==> src/rtl/soc_dmem_ctrl.sv <==
// soc_dmem_ctrl
// Data-memory controller between the core dmem port and the SoC data
// resources. Each access is decoded to either the on-chip RAM (addresses
// below 2^RAM_WIDTH) or an 8-byte I/O block that aliases across the rest of
// the address space. The I/O block holds a GPIO output register and a timer
// with compare match, sticky flag and interrupt enable. Every accepted read
// returns data exactly one cycle later together with dmem_rvalid.
//
// Ports:
//   clk, rst_n          clock (rising edge), asynchronous active-low reset
//   dmem_re, dmem_we    core read / write strobes (write wins if both set)
//   dmem_a, dmem_di     core byte address and write data
//   dmem_do             read data, held until the next accepted read
//   dmem_rvalid         one-cycle strobe following an accepted read
//   ram_re, ram_we      RAM strobes, gated by the RAM region decode
//   ram_a, ram_di       RAM address and write data (direct from the core)
//   ram_do              synchronous RAM read data, valid one cycle after ram_re
//   gpio_out            GPIO / LED outputs
//   timer_irq           timer interrupt level (FLAG & IE)
module soc_dmem_ctrl #(
  parameter int DMEM_WIDTH  = 9,
  parameter int RAM_WIDTH   = 8,
  parameter int GPIO_WIDTH  = 8,
  parameter int TIMER_WIDTH = 16
) (
  input  logic                   clk,
  input  logic                   rst_n,
  input  logic                   dmem_re,
  input  logic                   dmem_we,
  input  logic [DMEM_WIDTH-1:0]  dmem_a,
  input  logic [7:0]             dmem_di,
  output logic [7:0]             dmem_do,
  output logic                   dmem_rvalid,
  output logic                   ram_re,
  output logic                   ram_we,
  output logic [RAM_WIDTH-1:0]   ram_a,
  output logic [7:0]             ram_di,
  input  logic [7:0]             ram_do,
  output logic [GPIO_WIDTH-1:0]  gpio_out,
  output logic                   timer_irq
);

  localparam logic [2:0] OFF_GPIO     = 3'd0;
  localparam logic [2:0] OFF_GPIO_TGL = 3'd1;
  localparam logic [2:0] OFF_CNT_L    = 3'd2;
  localparam logic [2:0] OFF_CNT_H    = 3'd3;
  localparam logic [2:0] OFF_CMP_L    = 3'd4;
  localparam logic [2:0] OFF_CMP_H    = 3'd5;
  localparam logic [2:0] OFF_CTRL     = 3'd6;

  // Decode
  logic       is_ram;
  logic       rd_acc;
  logic       io_wr;
  logic       io_rd;
  logic [2:0] io_off;

  assign is_ram = ~|dmem_a[DMEM_WIDTH-1:RAM_WIDTH];
  assign rd_acc = dmem_re & ~dmem_we;
  assign io_wr  = dmem_we & ~is_ram;
  assign io_rd  = rd_acc & ~is_ram;
  assign io_off = dmem_a[2:0];

  // RAM path is purely combinational
  assign ram_a  = dmem_a[RAM_WIDTH-1:0];
  assign ram_di = dmem_di;
  assign ram_we = dmem_we & is_ram;
  assign ram_re = rd_acc & is_ram;

  // State
  logic [GPIO_WIDTH-1:0]  gpio_reg, gpio_next;
  logic [TIMER_WIDTH-1:0] count_reg, count_next;
  logic [TIMER_WIDTH-1:0] cmp_reg, cmp_next;
  logic [7:0]             shadow_reg, shadow_next;
  logic                   en_reg, en_next;
  logic                   ie_reg, ie_next;
  logic                   flag_reg, flag_next;
  logic [7:0]             io_q_reg, io_q_next;
  logic                   sel_q_reg, sel_q_next;
  logic                   rvalid_reg, rvalid_next;

  // Zero-extended views so narrow timer/GPIO configurations read back with
  // their unused upper register bits as 0.
  logic [15:0] count16;
  logic [15:0] cmp16;
  logic [7:0]  gpio8;

  genvar gi;
  generate
    for (gi = 0; gi < 16; gi++) begin : g_timer_ext
      if (gi < TIMER_WIDTH) begin : g_used
        assign count16[gi] = count_reg[gi];
        assign cmp16[gi]   = cmp_reg[gi];
      end else begin : g_pad
        assign count16[gi] = 1'b0;
        assign cmp16[gi]   = 1'b0;
      end
    end
    for (gi = 0; gi < 8; gi++) begin : g_gpio_ext
      if (gi < GPIO_WIDTH) begin : g_used
        assign gpio8[gi] = gpio_reg[gi];
      end else begin : g_pad
        assign gpio8[gi] = 1'b0;
      end
    end
  endgenerate

  // I/O read mux, evaluated on pre-edge state
  logic [7:0] io_rdata;

  always_comb begin
    io_rdata = 8'h00;
    case (io_off)
      OFF_GPIO, OFF_GPIO_TGL: io_rdata = gpio8;
      OFF_CNT_L:              io_rdata = count16[7:0];
      OFF_CNT_H:              io_rdata = shadow_reg;
      OFF_CMP_L:              io_rdata = cmp16[7:0];
      OFF_CMP_H:              io_rdata = cmp16[15:8];
      OFF_CTRL:               io_rdata = {5'b00000, ie_reg, flag_reg, en_reg};
      default:                io_rdata = 8'h00;
    endcase
  end

  // Timer compare and byte-wise compare-register update
  logic        match;
  logic [15:0] cmp16_wr;

  assign match = (count_reg == cmp_reg);

  always_comb begin
    cmp16_wr = cmp16;
    if (io_wr && io_off == OFF_CMP_L) cmp16_wr[7:0]  = dmem_di;
    if (io_wr && io_off == OFF_CMP_H) cmp16_wr[15:8] = dmem_di;
  end

  // Next-state logic
  always_comb begin
    gpio_next   = gpio_reg;
    count_next  = count_reg;
    cmp_next    = cmp16_wr[TIMER_WIDTH-1:0];
    shadow_next = shadow_reg;
    en_next     = en_reg;
    ie_next     = ie_reg;
    flag_next   = flag_reg;
    io_q_next   = io_q_reg;
    sel_q_next  = sel_q_reg;
    rvalid_next = rd_acc;

    if (io_wr && io_off == OFF_GPIO)     gpio_next = dmem_di[GPIO_WIDTH-1:0];
    if (io_wr && io_off == OFF_GPIO_TGL) gpio_next = gpio_reg ^ dmem_di[GPIO_WIDTH-1:0];

    if (io_wr && io_off == OFF_CTRL) begin
      en_next = dmem_di[0];
      ie_next = dmem_di[2];
      if (dmem_di[1]) flag_next = 1'b0;
    end

    // Count runs freely up to compare; a CNT_L write overrides whatever the
    // timer would have done this cycle, but a match still raises FLAG.
    if (en_reg) begin
      if (match) begin
        count_next = '0;
        flag_next  = 1'b1;
      end else begin
        count_next = count_reg + TIMER_WIDTH'(1);
      end
    end
    if (io_wr && io_off == OFF_CNT_L) count_next = '0;

    // Reading CNT_L snapshots the upper byte so a following CNT_H read is
    // coherent with the low byte.
    if (io_rd && io_off == OFF_CNT_L) shadow_next = count16[15:8];

    if (rd_acc) begin
      sel_q_next = is_ram;
      if (!is_ram) io_q_next = io_rdata;
    end
  end

  always_ff @(posedge clk or negedge rst_n) begin
    if (!rst_n) begin
      gpio_reg   <= '0;
      count_reg  <= '0;
      cmp_reg    <= '1;
      shadow_reg <= 8'h00;
      en_reg     <= 1'b0;
      ie_reg     <= 1'b0;
      flag_reg   <= 1'b0;
      io_q_reg   <= 8'h00;
      sel_q_reg  <= 1'b0;
      rvalid_reg <= 1'b0;
    end else begin
      gpio_reg   <= gpio_next;
      count_reg  <= count_next;
      cmp_reg    <= cmp_next;
      shadow_reg <= shadow_next;
      en_reg     <= en_next;
      ie_reg     <= ie_next;
      flag_reg   <= flag_next;
      io_q_reg   <= io_q_next;
      sel_q_reg  <= sel_q_next;
      rvalid_reg <= rvalid_next;
    end
  end

  assign dmem_do     = sel_q_reg ? ram_do : io_q_reg;
  assign dmem_rvalid = rvalid_reg;
  assign gpio_out    = gpio_reg;
  assign timer_irq   = flag_reg & ie_reg;

endmodule

==> config.mk <==
export PLATFORM = ihp-sg13g2
export DESIGN_NAME = soc_dmem_ctrl
export DESIGN_NICKNAME = d
export VERILOG_FILES = /design/src/rtl/soc_dmem_ctrl.sv
export SDC_FILE = /design/constraint.sdc
export NUM_CORES = 1
export LEC_CHECK = 0
export BUFFER_PORTS_ARGS = -buffer_cell sg13g2_buf_2
export CELL_PAD_IN_SITES_DETAIL_PLACEMENT = 0
export CELL_PAD_IN_SITES_GLOBAL_PLACEMENT = 1
export CORE_MARGIN = 22
export CORE_UTILIZATION = 45
export CTS_CLUSTER_DIAMETER = 200
export CTS_CLUSTER_SIZE = 6
export DETAILED_ROUTE_END_ITERATION = 8
export PLACE_DENSITY_LB_ADDON = 0.12
export SYNTH_ARGS = -nofsm -noshare
export SYNTH_HDL_FRONTEND = slang
export SYNTH_SLANG_ARGS = --single-unit
==> constraint.sdc <==
create_clock -name clk -period 1.7 [get_ports clk]
set_clock_uncertainty 0.2 [all_clocks]
set_input_delay 0.17 -clock clk [delete_from_list [all_inputs] [get_ports clk]]
set_output_delay 0.17 -clock clk [all_outputs]
set_load 0.02 [all_outputs]
### After elaboration in Yosys (flattened, before gate mapping)

Cells that the tools add are included.

* add/sub/neg operators: 1
* eq/ne operators: 7
* muxes and demuxes: 11
* bitwise logic cells: 8
* reductions and logical operators: 13

Operator list (count)
* $mux 16: 3
* $pmux 8 s6: 1
* $mux 8: 3
* $add 16x1->16 const B: 1
* $eq 16x16->1: 1
* $eq 3x3->1 const B: 3
* $xor 8x8->8: 1
* $logic_and 1x1->1: 7
* $and 1x1->1: 6
* $eq 3x2->1 const B: 2
* $mux 1: 4
* $reduce_bool 2->1: 2
* $eq 3x1->1 const B: 1
* $logic_not 3->1: 1
* $reduce_and 2->1: 1
* $reduce_or 2->1: 1
* $logic_not 1->1: 1
* $not 1->1: 1

* flip-flop bits (word level): 61
* input bits: 29
* output and inout bits: 36
* logic and storage cells: 51

### Longest topological paths before layout

Gate-level depths: netlist of run 1.

* depth after elaboration: 5
* mapped depth: 8
* mapped depth without buffers: 5

### Least setup slack after synthesis of run 1

Ideal clock, no wire load.

* path type: register -> register
* start: reg count_reg[0], in the netlist count16[0]
* end: reg count_reg[12], in the netlist count16[12]
* library setup time: 0.128 ns
* arrival: 1.041 ns
* required time: 1.372 ns
* path slack: 0.332 ns
* stages on the path, launching flop included: 6
* buffers on the path: 0
* clock period less this slack: 1.368 ns
* cell sequence: dfrbpq_1 nand4_1 nor4_2 nand4_1 xor2_1 nor3_2

* cells in the longest elaborated chain, start to end: 4
* elaborated cells on any way between the ends: 5
* classes of those cells: add/sub (1); eq/ne (1); mux (3)

RTL lines
* from (decl): RTL line 72 `logic [TIMER_WIDTH-1:0] count_reg, count_next;`
* from (signal assigned): RTL line 194 `count_reg <= count_next;`
* $add 16x1->16 / $eq 16x16->1 (equally long branches): RTL line 165, 128
* $mux 16 (*): RTL line 161 `if (match) begin`
* $mux 16 (*): RTL line 160 `if (en_reg) begin`
* $mux 16 (*): RTL line 168 `if (io_wr && io_off == OFF_CNT_L) count_next = '0;`

Mark *: on every way between the ends. The rest lies on a longest branch, timed or not. The select of a mux whose other input is x is not followed.
A chain may end at the register's enable or synchronous reset.

### Worst setup path in the final report of run 1

* start: reg count_reg[3], in the netlist count16[3]
* end: reg count_reg[6], in the netlist count16[6]

Same word-level chain as after synthesis.

==> results of run 1 <==
## how the worst max path moves through the flow
stage	from	end	slack [ns]	cells past startpoint
final	count16[3]$_DFFE_PN0P_	count16[6]$_DFFE_PN0P_	0.15	6
after global routing	cmp16[8]$_DFFE_PN1P_	count16[13]$_DFFE_PN0P_	0.05	6
after global placement	dmem_a[0]	count16[5]$_DFFE_PN0P_	0.20	6
after CTS	count16[2]$_DFFE_PN0P_	count16[12]$_DFFE_PN0P_	0.16	5
after floorplan	count16[0]$_DFFE_PN0P_	count16[12]$_DFFE_PN0P_	0.33	5
after detailed placement	count16[2]$_DFFE_PN0P_	count16[12]$_DFFE_PN0P_	0.18	5
## cell usage in the layout, fill, tap and decap left out
cell type and count:
a21o_1 2, a21oi_1 22, a221oi_1 1, a22oi_1 7, and2_1 11, and3_1 10, and4_1 2, buf_1 39
buf_2 59, buf_4 1, buf_8 16, dfrbpq_1 61, dlygate4sd3_1 13, inv_1 9, mux2_1 28, mux2_2 1
mux4_1 2, nand2_1 28, nand2b_1 8, nand3_1 6, nand3b_1 1, nand4_1 9, nor2_1 32, nor2b_1 7
nor3_1 16, nor3_2 4, nor4_1 8, nor4_2 1, o21ai_1 28, xor2_1 24
## stage by stage
stage / utilization [%] / hold slack [ns]
after CTS: 55.1 / 0.0312
after floorplan: - / 0.0422
after global placement: 50.5 / 0.0723
after detailed placement: 50.5 / 0.0766
after global routing: 55.1 / 0.0360
final: 55.1 / 0.0320
## final cells by class
class,count,area share [%]
Sequential cell,61,41.0
Clock inverter,3,0.224
Clock buffer,17,5.37
Inverter,6,0.448
Multi-Input combinational cell,258,38.9
Timing Repair Buffer,111,14.1
## worst max-delay path, stage by stage, from the launching register on
cell,delay (ns)
dfrbpq_1,0.26
xor2_1,0.14
nand4_1,0.12
nor4_1,0.21
and2_1,0.24
buf_2,0.19
nor4_1,0.07
## metal layers
metal / share of wire (%) / global-route usage, % / vias up
Metal5: 0 / 0 / -
Metal4: 2.6 / 0.0176 / 0
Metal3: 46 / 11.7 / 50
Metal2: 51 / 17.5 / 1316
Metal1: - / - / 1492
## cell usage after synthesis (all sizes together)
master / count
nor3: 20
a21o: 2
buf: 35
and4: 2
a221oi: 1
and2: 11
dfrbpq: 61
nand4: 9
xor2: 24
nor2: 32
nor4: 9
nor2b: 7
and3: 10
nand3: 6
mux4: 2
mux2: 29
inv: 6
o21ai: 28
a22oi: 7
nand2: 28
a21oi: 22
nand2b: 8
nand3b: 1
## cells by family after synthesis
family,after synthesis
AND/OR/NAND/NOR,143
multiplexers,31
AO/OA/AOI/OAI,60
buffers and inverters,41
flip-flops,61
XOR/XNOR,24
## where the power goes
group | internal (W) | switching [W]
Sequential | 0.00228 | 0.000176
Combinational | 0.000341 | 0.000324
Clock | 0.000713 | 0.000409
## repair_timing
action / 4_1_cts / 5_1_grt
endpoints found under the hold margin: 33 / 0
resized for setup: 0 / 0
hold buffers: 13 / 0
==> flow_summary.toml, run 1 <==
[worst_setup_path]
worst-endpoint-required_ns = 1.71
r2r_slack_ns = 0.15
cp-start-kind = "flop"
worstSetupPathType = "reg2reg"
r2r-start = "count16[3]$_DFFE_PN0P_"
worstReg2RegEnd = "count16[6]$_DFFE_PN0P_"
end_kind = "flop"
crit_path_max_fanout = 8
ff2ff_path_depth = 6
arrival_ns = 1.56

[worst_hold_path]
hold_path_class = "in2async"

[clock_tree]
cts_tree = "done"
clk_latency_ns = 0.34
cts_sinks = 61
htreeDepth = 4
cts_buffer_depth = 2
postCtsSetupBuffers = 0
cts_root_buf = "buf_4"
cts.clk_slew.worst_paths_ns = 0.03
numCtsBuffers = 17

[sta]
post-route-period-util_pct = 91.4
drv_fanout = 1
report.final.hold_viol_count = 0
finalMaxSlewViolations = 0
tightest_slew_ns = 0.313
finalWorstSetupSlack_ns = 0.147
fmax_mhz = 644
rsz0062_at_grt = "no"
min_period_ns = 1.55
finalSetupViolations = 0
setup-tns-final_ns = 0
max-slew-margin-rel_pct = 87.5

[synth]
synth_compound_area_share_pct = 9.25
yosysTopAreaCell = "dfrbpq_1"
ys_types = 29
syn-num-nets = 389
ys_ff_latch = 61
synth_xor_area_share_pct = 5.66
yosysWarnings = 1
synth_area_leaders = "dfrbpq_1 49%, mux2_1 8.3%, xor2_1 5.7%, o21ai_1 4.1%, nor2_1 3.8%"
synth_comb_area_leader = "simple AND/OR/NAND/NOR gates"
yosysSeqAreaShare_pct = 48.5
netlist_area_um2 = 6160
postSynthAreaPerCell_um2 = 17.1
syn_inst = 360
synth_mux_area_share_pct = 9.81
synth-simple-area-share_pct = 21.3
synth_top_area_share_pct = 48.5

[drt]
drc_errors = 0
wl_metal4_um = 342
firstDrtPassIters = 4
ant_nets = 0
num_vias = 2858
drt-metal2-wl_um = 6730
wl_um = 13200
wl_per_cell_um = 28.9
metal3WireLength_um = 6120
via_per_inst = 6.27
drtIter0Drc = 166

[global_route]
grt_overflow = 0
grt_pass1_vias = 2922
grt_max_degree = 17
grt_pass1_wl_um = 20300
grtUsageTotal_pct = 7.14
grt_antenna_before_repair = 0

[placement]
dp_hpwl_um = 10400
pre_cts_ws_ns = 0.181
io_buffers = 54
placed_area_um2 = 6670
gp_congestion = 0.539
dp_cells = 423

[power_and_ir_drop]
leakagePower_nw = 408
vdd_ir_drop_max_mv = 6.03
pwr_density_cell_nw_per_um2 = 581
total_power_w = 0.00424

[flow_run]
drv_cap = 0

[final_layout]
antenna_cells = 0
layout.nets = 484
fin_cells = 456
regArea_um2 = 2990
final_layout_size_suffix_gt1_share_pct = 18.0
final_cell_area_um2 = 7290
multiInputGateArea_um2 = 2830
final.fill_count = 760
area_delta_synth_final_pct = 18.5

[die]
rows = 30
die_y_um = 161
nWellTaps = 0
die_area_um2 = 25900
core_area_um2 = 13200
ios = 65
floorplan.initialDensity_pct = 46.5
fp.dieW_um = 161

[run_status]
status = "complete, but fails checks"
violations = "fanout limit"
(Power assumes the default switching activity.)
==> run 2, diff against run 1 <==
Settings changed: BUFFER_PORTS_ARGS -buffer_cell sg13g2_buf_2 to default, CORE_UTILIZATION 45 to 40, DONT_BUFFER_PORTS from default to 1.
==> run 2 against run 1 <==
Effect of this change: the run ends with hold timing, fanout limit unresolved; global-route usage decreased by 0.63 points; register-to-register slack got worse by 0.02 ns; combinational power decreased by 8.1%; die area increased by 9.0%; largest cell class unchanged.
==> flow_summary.toml, run 2 (synthesis gave the netlist of run 1 again) <==
[worst_setup_path]
worstSetupPathType = "in2reg"
crit_path_max_fanout = 8
worst-endpoint-required_ns = 1.71
crit_chain = "dlygate4sd3_1 -> buf_2 -> nor2_1 -> and4_2 -> nor2_1 -> a21oi_1 -> dlygate4sd3_1"
cpPeakStageDelay_ns = 0.38
r2r-start = "count16[13]$_DFFE_PN0P_"
end_kind = "flop"
arrival_ns = 1.62
critical_path.top_delay_family = "buffers and inverters"
r2r_slack_ns = 0.13
critPathBufInv = 3
crit_slowest_cell = "dlygate4sd3_1"
worstReg2RegEnd = "count16[3]$_DFFE_PN0P_"
ff2ff_path_depth = 6
cp-start-kind = "input port"

[clock_tree]
clk_latency_ns = 0.33
numCtsBuffers = 17
cts_sinks = 61
cts_tree = "done"
cts.clk_slew.worst_paths_ns = 0.03
cts_root_buf = "buf_4"
htreeDepth = 4
cts_buffer_depth = 2

[final_layout]
multiInputGateArea_um2 = 2840
layout.nets = 425
regArea_um2 = 2990
final_layout_size_suffix_gt1_share_pct = 8.06
antenna_cells = 0
fin_cells = 397
final_util_pct = 46.2
final.fill_count = 882
final_common_cell = "dfrbpq_1"
layout_common_cells = "61 x dfrbpq_1, 32 x nor2_1, 28 x mux2_1, 28 x nand2_1, 28 x o21ai_1"
area_delta_synth_final_pct = 12.3

[sta]
max-slew-margin-rel_pct = 84.0
fmax_mhz = 621
rsz0062_at_grt = "yes"
min_period_ns = 1.61
report.final.hold_viol_count = 3
post-route-period-util_pct = 94.7
finalMaxSlewViolations = 0
finalWorstSetupSlack_ns = 0.0896
drv_fanout = 2
finalSetupViolations = 0
hold_ws_ns = -0.0247
tightest_slew_ns = 0.401

[die]
ios = 65
die_area_um2 = 28200
rows = 32
core_area_um2 = 15000
nWellTaps = 0
die_y_um = 168
floorplan.initialDensity_pct = 41.1
fp.dieW_um = 168

[global_route]
use_metal3_pct = 11.0
grt_use_metal4_pct = 0.0482
grt_overflow = 0
grt_max_degree = 62
grtUsageTotal_pct = 6.51
grt_antenna_before_repair = 0
use_metal2_pct = 15.5
grt_pass1_vias = 2801
grt_pass1_wl_um = 20000
grt_busiest_layer = "Metal2"

[placement]
dp_hpwl_um = 9290
dp_cells = 349
pre_cts_ws_ns = 0.120
gp_congestion = 0.521
io_buffers = 0

[drt]
drtIter0Drc = 116
via_per_inst = 6.75
wl_per_cell_um = 33.2
drc_errors = 0
ant_nets = 0
firstDrtPassIters = 4
wl_um = 13200
num_vias = 2681

[power_and_ir_drop]
vdd_ir_drop_max_mv = 7.79
pwr_density_cell_nw_per_um2 = 604
total_power_w = 0.00418
leakagePower_nw = 543

[run_status]
status = "complete, but fails checks"
violations = "hold timing, fanout limit"

[worst_hold_path]
min_to = "io_q_reg[5]$_DFFE_PN0P_"
hold_path_class = "in2reg"
hold_depth = 3
min-delay-start = "dmem_a[0]"

[flow_run]
drv_cap = 0
## run 2: cell types whose count changed in the layout (fill, tap and decap cells not counted), sizes merged
| cell | before | now |
|---|---|---|
| dlygate4sd2 | 0 | 1 |
| buf | 115 | 46 |
| dlygate4sd3 | 13 | 22 |
## run 2: worst reg2reg max path: stages, from the launching register on
cell and delay [ns]:
dfrbpq_1 0.25, xor2_1 0.14, nand4_1 0.15, nor4_1 0.25, and2_2 0.22, buf_1 0.15, nor4_1 0.08
## run 2: how the worst max path moves through the flow
stage | startpoint | end | slack [ns] | depth (start not counted)
floorplan | count16[0]$_DFFE_PN0P_ | count16[12]$_DFFE_PN0P_ | 0.33 | 5
global placement | count16[13]$_DFFE_PN0P_ | count16[1]$_DFFE_PN0P_ | 0.13 | 6
detailed placement | count16[13]$_DFFE_PN0P_ | count16[3]$_DFFE_PN0P_ | 0.12 | 6
CTS | dmem_a[8] | flag_reg$_DFF_PN0_ | 0.008 | 6
global route | dmem_a[1] | gpio_out[1]$_DFFE_PN0P_ | -0.002 | 7
finish | dmem_a[1] | cmp16[8]$_DFFE_PN1P_ | 0.09 | 7
## run 2: per-stage QoR
stage	hold slack (ns)	TNS [ns]	instance area (µm²)
floorplan	0.0422	0	6160
global placement	0.0464	0	6040
detailed placement	0.0498	0	6040
CTS	-0.244	0	6790
global route	0.00384	-0.00230	6920
finish	-0.0247	0	6920
## run 2: metal layers
metal / vias up / wire length (µm)
Metal1: 1368 / -
Metal2: 1268 / 6510
Metal3: 45 / 6280
Metal4: 0 / 396
Metal5: - / 0
## run 2: final cells by class
cell class / instances / area share [%]
inverters: 6 / 0.498
clock buffers: 17 / 5.67
clock inverters: 3 / 0.236
repair buffers: 52 / 9.26
multi-input cells: 258 / 41.1
flip-flops and latches: 61 / 43.2
## run 2: what timing repair did
item | 4_1_cts | 5_1_grt
endpoints found under the hold margin | 99 | 63
setup buffers | 0 | 2
gates resized for setup | 0 | 6
hold buffers | 21 | 3
endpoints found under the setup margin | 0 | 7
## run 2: power by group
part	switching [W]	internal [W]
logic	0.000295	0.000315
registers	0.000168	0.00227
clock network	0.000411	0.000712
==> run 3, diff against run 2 <==
Settings changed: CORE_MARGIN 22 to 20.
==> run 3 against run 2 <==
Effect of this change: the flow still finishes with violations (hold timing, fanout limit); total power up 0.50%; combinational power up 0.7%; routed wire length up 0.35%; register-to-register slack about the same; clock power about the same; via count about the same; critical path depth unchanged; sequential cell count unchanged; worst setup slack worse by 0.033 ns; first-iteration DRC count up 30%; die area down 4.7%; sequential share of layout area about the same; critical path type unchanged; largest cell class unchanged.
==> flow_summary.toml, run 3 (synthesis gave the netlist of run 1 again) <==
[drt]
firstDrtPassIters = 4
wl_um = 13200
via_per_inst = 6.77
drc_errors = 0
num_vias = 2679
wl_per_cell_um = 33.4
drtIter0Drc = 151
ant_nets = 0

[final_layout]
antenna_cells = 0
area_delta_synth_final_pct = 12.4
fin_cells = 396
final_layout_size_suffix_gt1_share_pct = 8.33
final_cell_area_um2 = 6920
final_util_pct = 46.2
final_common_cell = "dfrbpq_1"
layout.nets = 424
layout_common_cells = "61 x dfrbpq_1, 32 x nor2_1, 28 x mux2_1, 28 x o21ai_1, 27 x nand2_1"

[global_route]
grt_use_metal4_pct = 0
grt_overflow = 0
use_metal3_pct = 11.4
grt_busiest_layer = "Metal2"
grt_antenna_before_repair = 0
grtUsageTotal_pct = 6.84
grt_max_degree = 62
grt_pass1_wl_um = 19800
grt_pass1_vias = 2781
use_metal2_pct = 16.5

[placement]
pre_cts_ws_ns = 0.142
placed_area_um2 = 6020
dp_hpwl_um = 9240
io_buffers = 0
dp_cells = 347
gp_congestion = 0.488

[sta]
drv_fanout = 2
min_period_ns = 1.64
tightest_slew_ns = 0.406
setup-tns-final_ns = 0
fmax_mhz = 608
rsz0062_at_grt = "no"
max-slew-margin-rel_pct = 83.8
finalWorstSetupSlack_ns = 0.0564
report.final.hold_viol_count = 3
post-route-period-util_pct = 96.7
finalSetupViolations = 0
hold_ws_ns = -0.0117
finalMaxSlewViolations = 0

[worst_setup_path]
crit_chain = "dlygate4sd3_1 -> buf_2 -> nand3b_1 -> nor3_2 -> dlygate4sd3_1 -> nand2_1 -> a21o_1"
worst-endpoint-required_ns = 1.72
critical_path.top_delay_family = "buffers and inverters"
crit_slowest_cell = "dlygate4sd3_1"
critPathBufInv = 3
crit_path_max_fanout = 23
worstSetupPathType = "in2reg"
end_kind = "flop"
arrival_ns = 1.66
cp_common_cell = "dlygate4sd3_1"
critPathLaunch = "dmem_a[0]"
cpPeakStageDelay_ns = 0.43
cp-start-kind = "input port"
r2r-start = "count16[3]$_DFFE_PN0P_"

[clock_tree]
cts_buffer_depth = 2
cts_tree = "done"
htreeDepth = 4
cts.clk_slew.worst_paths_ns = 0.03
cts_sinks = 61
cts_root_buf = "buf_4"
numCtsBuffers = 17
clk_latency_ns = 0.33

[die]
die_y_um = 164
die_area_um2 = 26900
floorplan.initialDensity_pct = 41.1
rows = 32
ios = 65
nWellTaps = 0
core_area_um2 = 15000
fp.dieW_um = 164

[power_and_ir_drop]
p_sw_share_pct = 21.0
leakagePower_nw = 541
p_sw_w = 0.000883
clkPwrFrac_pct = 26.8
pwr-share-comb_pct = 14.7
p_int_w = 0.00331
pwr_density_cell_nw_per_um2 = 607
vdd_ir_drop_max_mv = 6.41
seqPwrFrac_pct = 58.5

[flow_run]
drv_cap = 0

[run_status]
violations = "hold timing, fanout limit"
status = "complete, but fails checks"

[worst_hold_path]
min-delay-start = "dmem_a[0]"
hold_path_class = "in2reg"
[run 3: cell types whose count changed in the layout (fill, tap and decap cells not counted), sizes merged]
cell,change
buf,-3
dlygate4sd3,+2
[run 3: stage by stage]
stage               total power, W  hold WS, ns
floorplan                  0.00286       0.0422
detailed placement         0.00299       0.0475
CTS                        0.00419       -0.248
global placement           0.00299       0.0466
finish                     0.00420      -0.0117
global route               0.00438      0.00119
[run 3: area by class of cell]
cell class / count / area [µm²]
clock buffers: 17 / 392
clock inverters: 3 / 16.3
fillers: 895 / 8060
inverters: 6 / 32.7
multi-input cells: 258 / 2840
flip-flops and latches: 61 / 2990
repair buffers: 51 / 646
[run 3: power by group through the flow]
stage	Combinational, W	Sequential [W]	Clock, W
6_report	0.000615	0.00246	0.00113
5_1_grt	0.000674	0.00248	0.00122
4_1_cts	0.000581	0.00246	0.00115
3_5_place_dp	0.000515	0.00248	0
3_3_place_gp	0.000515	0.00247	0
2_1_floorplan	0.000448	0.00241	0
[run 3: worst register-to-register path: cells and delay by family, from the launching register on]
family           cells  stage delay [ns]
AND/OR/NAND/NOR      4             0.83
flip-flops           1             0.27
XOR/XNOR             1             0.13
[run 3: path summary, 6_finish.rpt]
kind                                                 to  slack, ns  depth (start not counted)
worst max-delay path                 flag_reg$_DFF_PN0_       0.06                          7
worst min-delay path            io_q_reg[5]$_DFFE_PN0P_      -0.01                          3
worst max register to register  count16[12]$_DFFE_PN0P_       0.13                          5
worst min register to register  io_q_reg[3]$_DFFE_PN0P_       0.09                          2
max in group asynchronous        count16[1]$_DFFE_PN0P_       0.92                          2
min in group asynchronous       gpio_out[7]$_DFFE_PN0P_       0.34                          2
[run 3: timing repair]
| action | 4_1_cts | 5_1_grt |
|---|---|---|
| hold endpoints to repair | 100 | 61 |
| hold buffers | 24 | 2 |
| endpoints found under the setup margin | 0 | 16 |
| setup buffers | 0 | 1 |
| resized for setup | 0 | 5 |
[run 3: metal layers]
layer   share of wire [%]  wire length, µm  vias up
Metal3                 47             6260       24
Metal5                  0                0        -
Metal4               0.80              106        0
Metal2                 52             6860     1288
Metal1                  -                -     1367
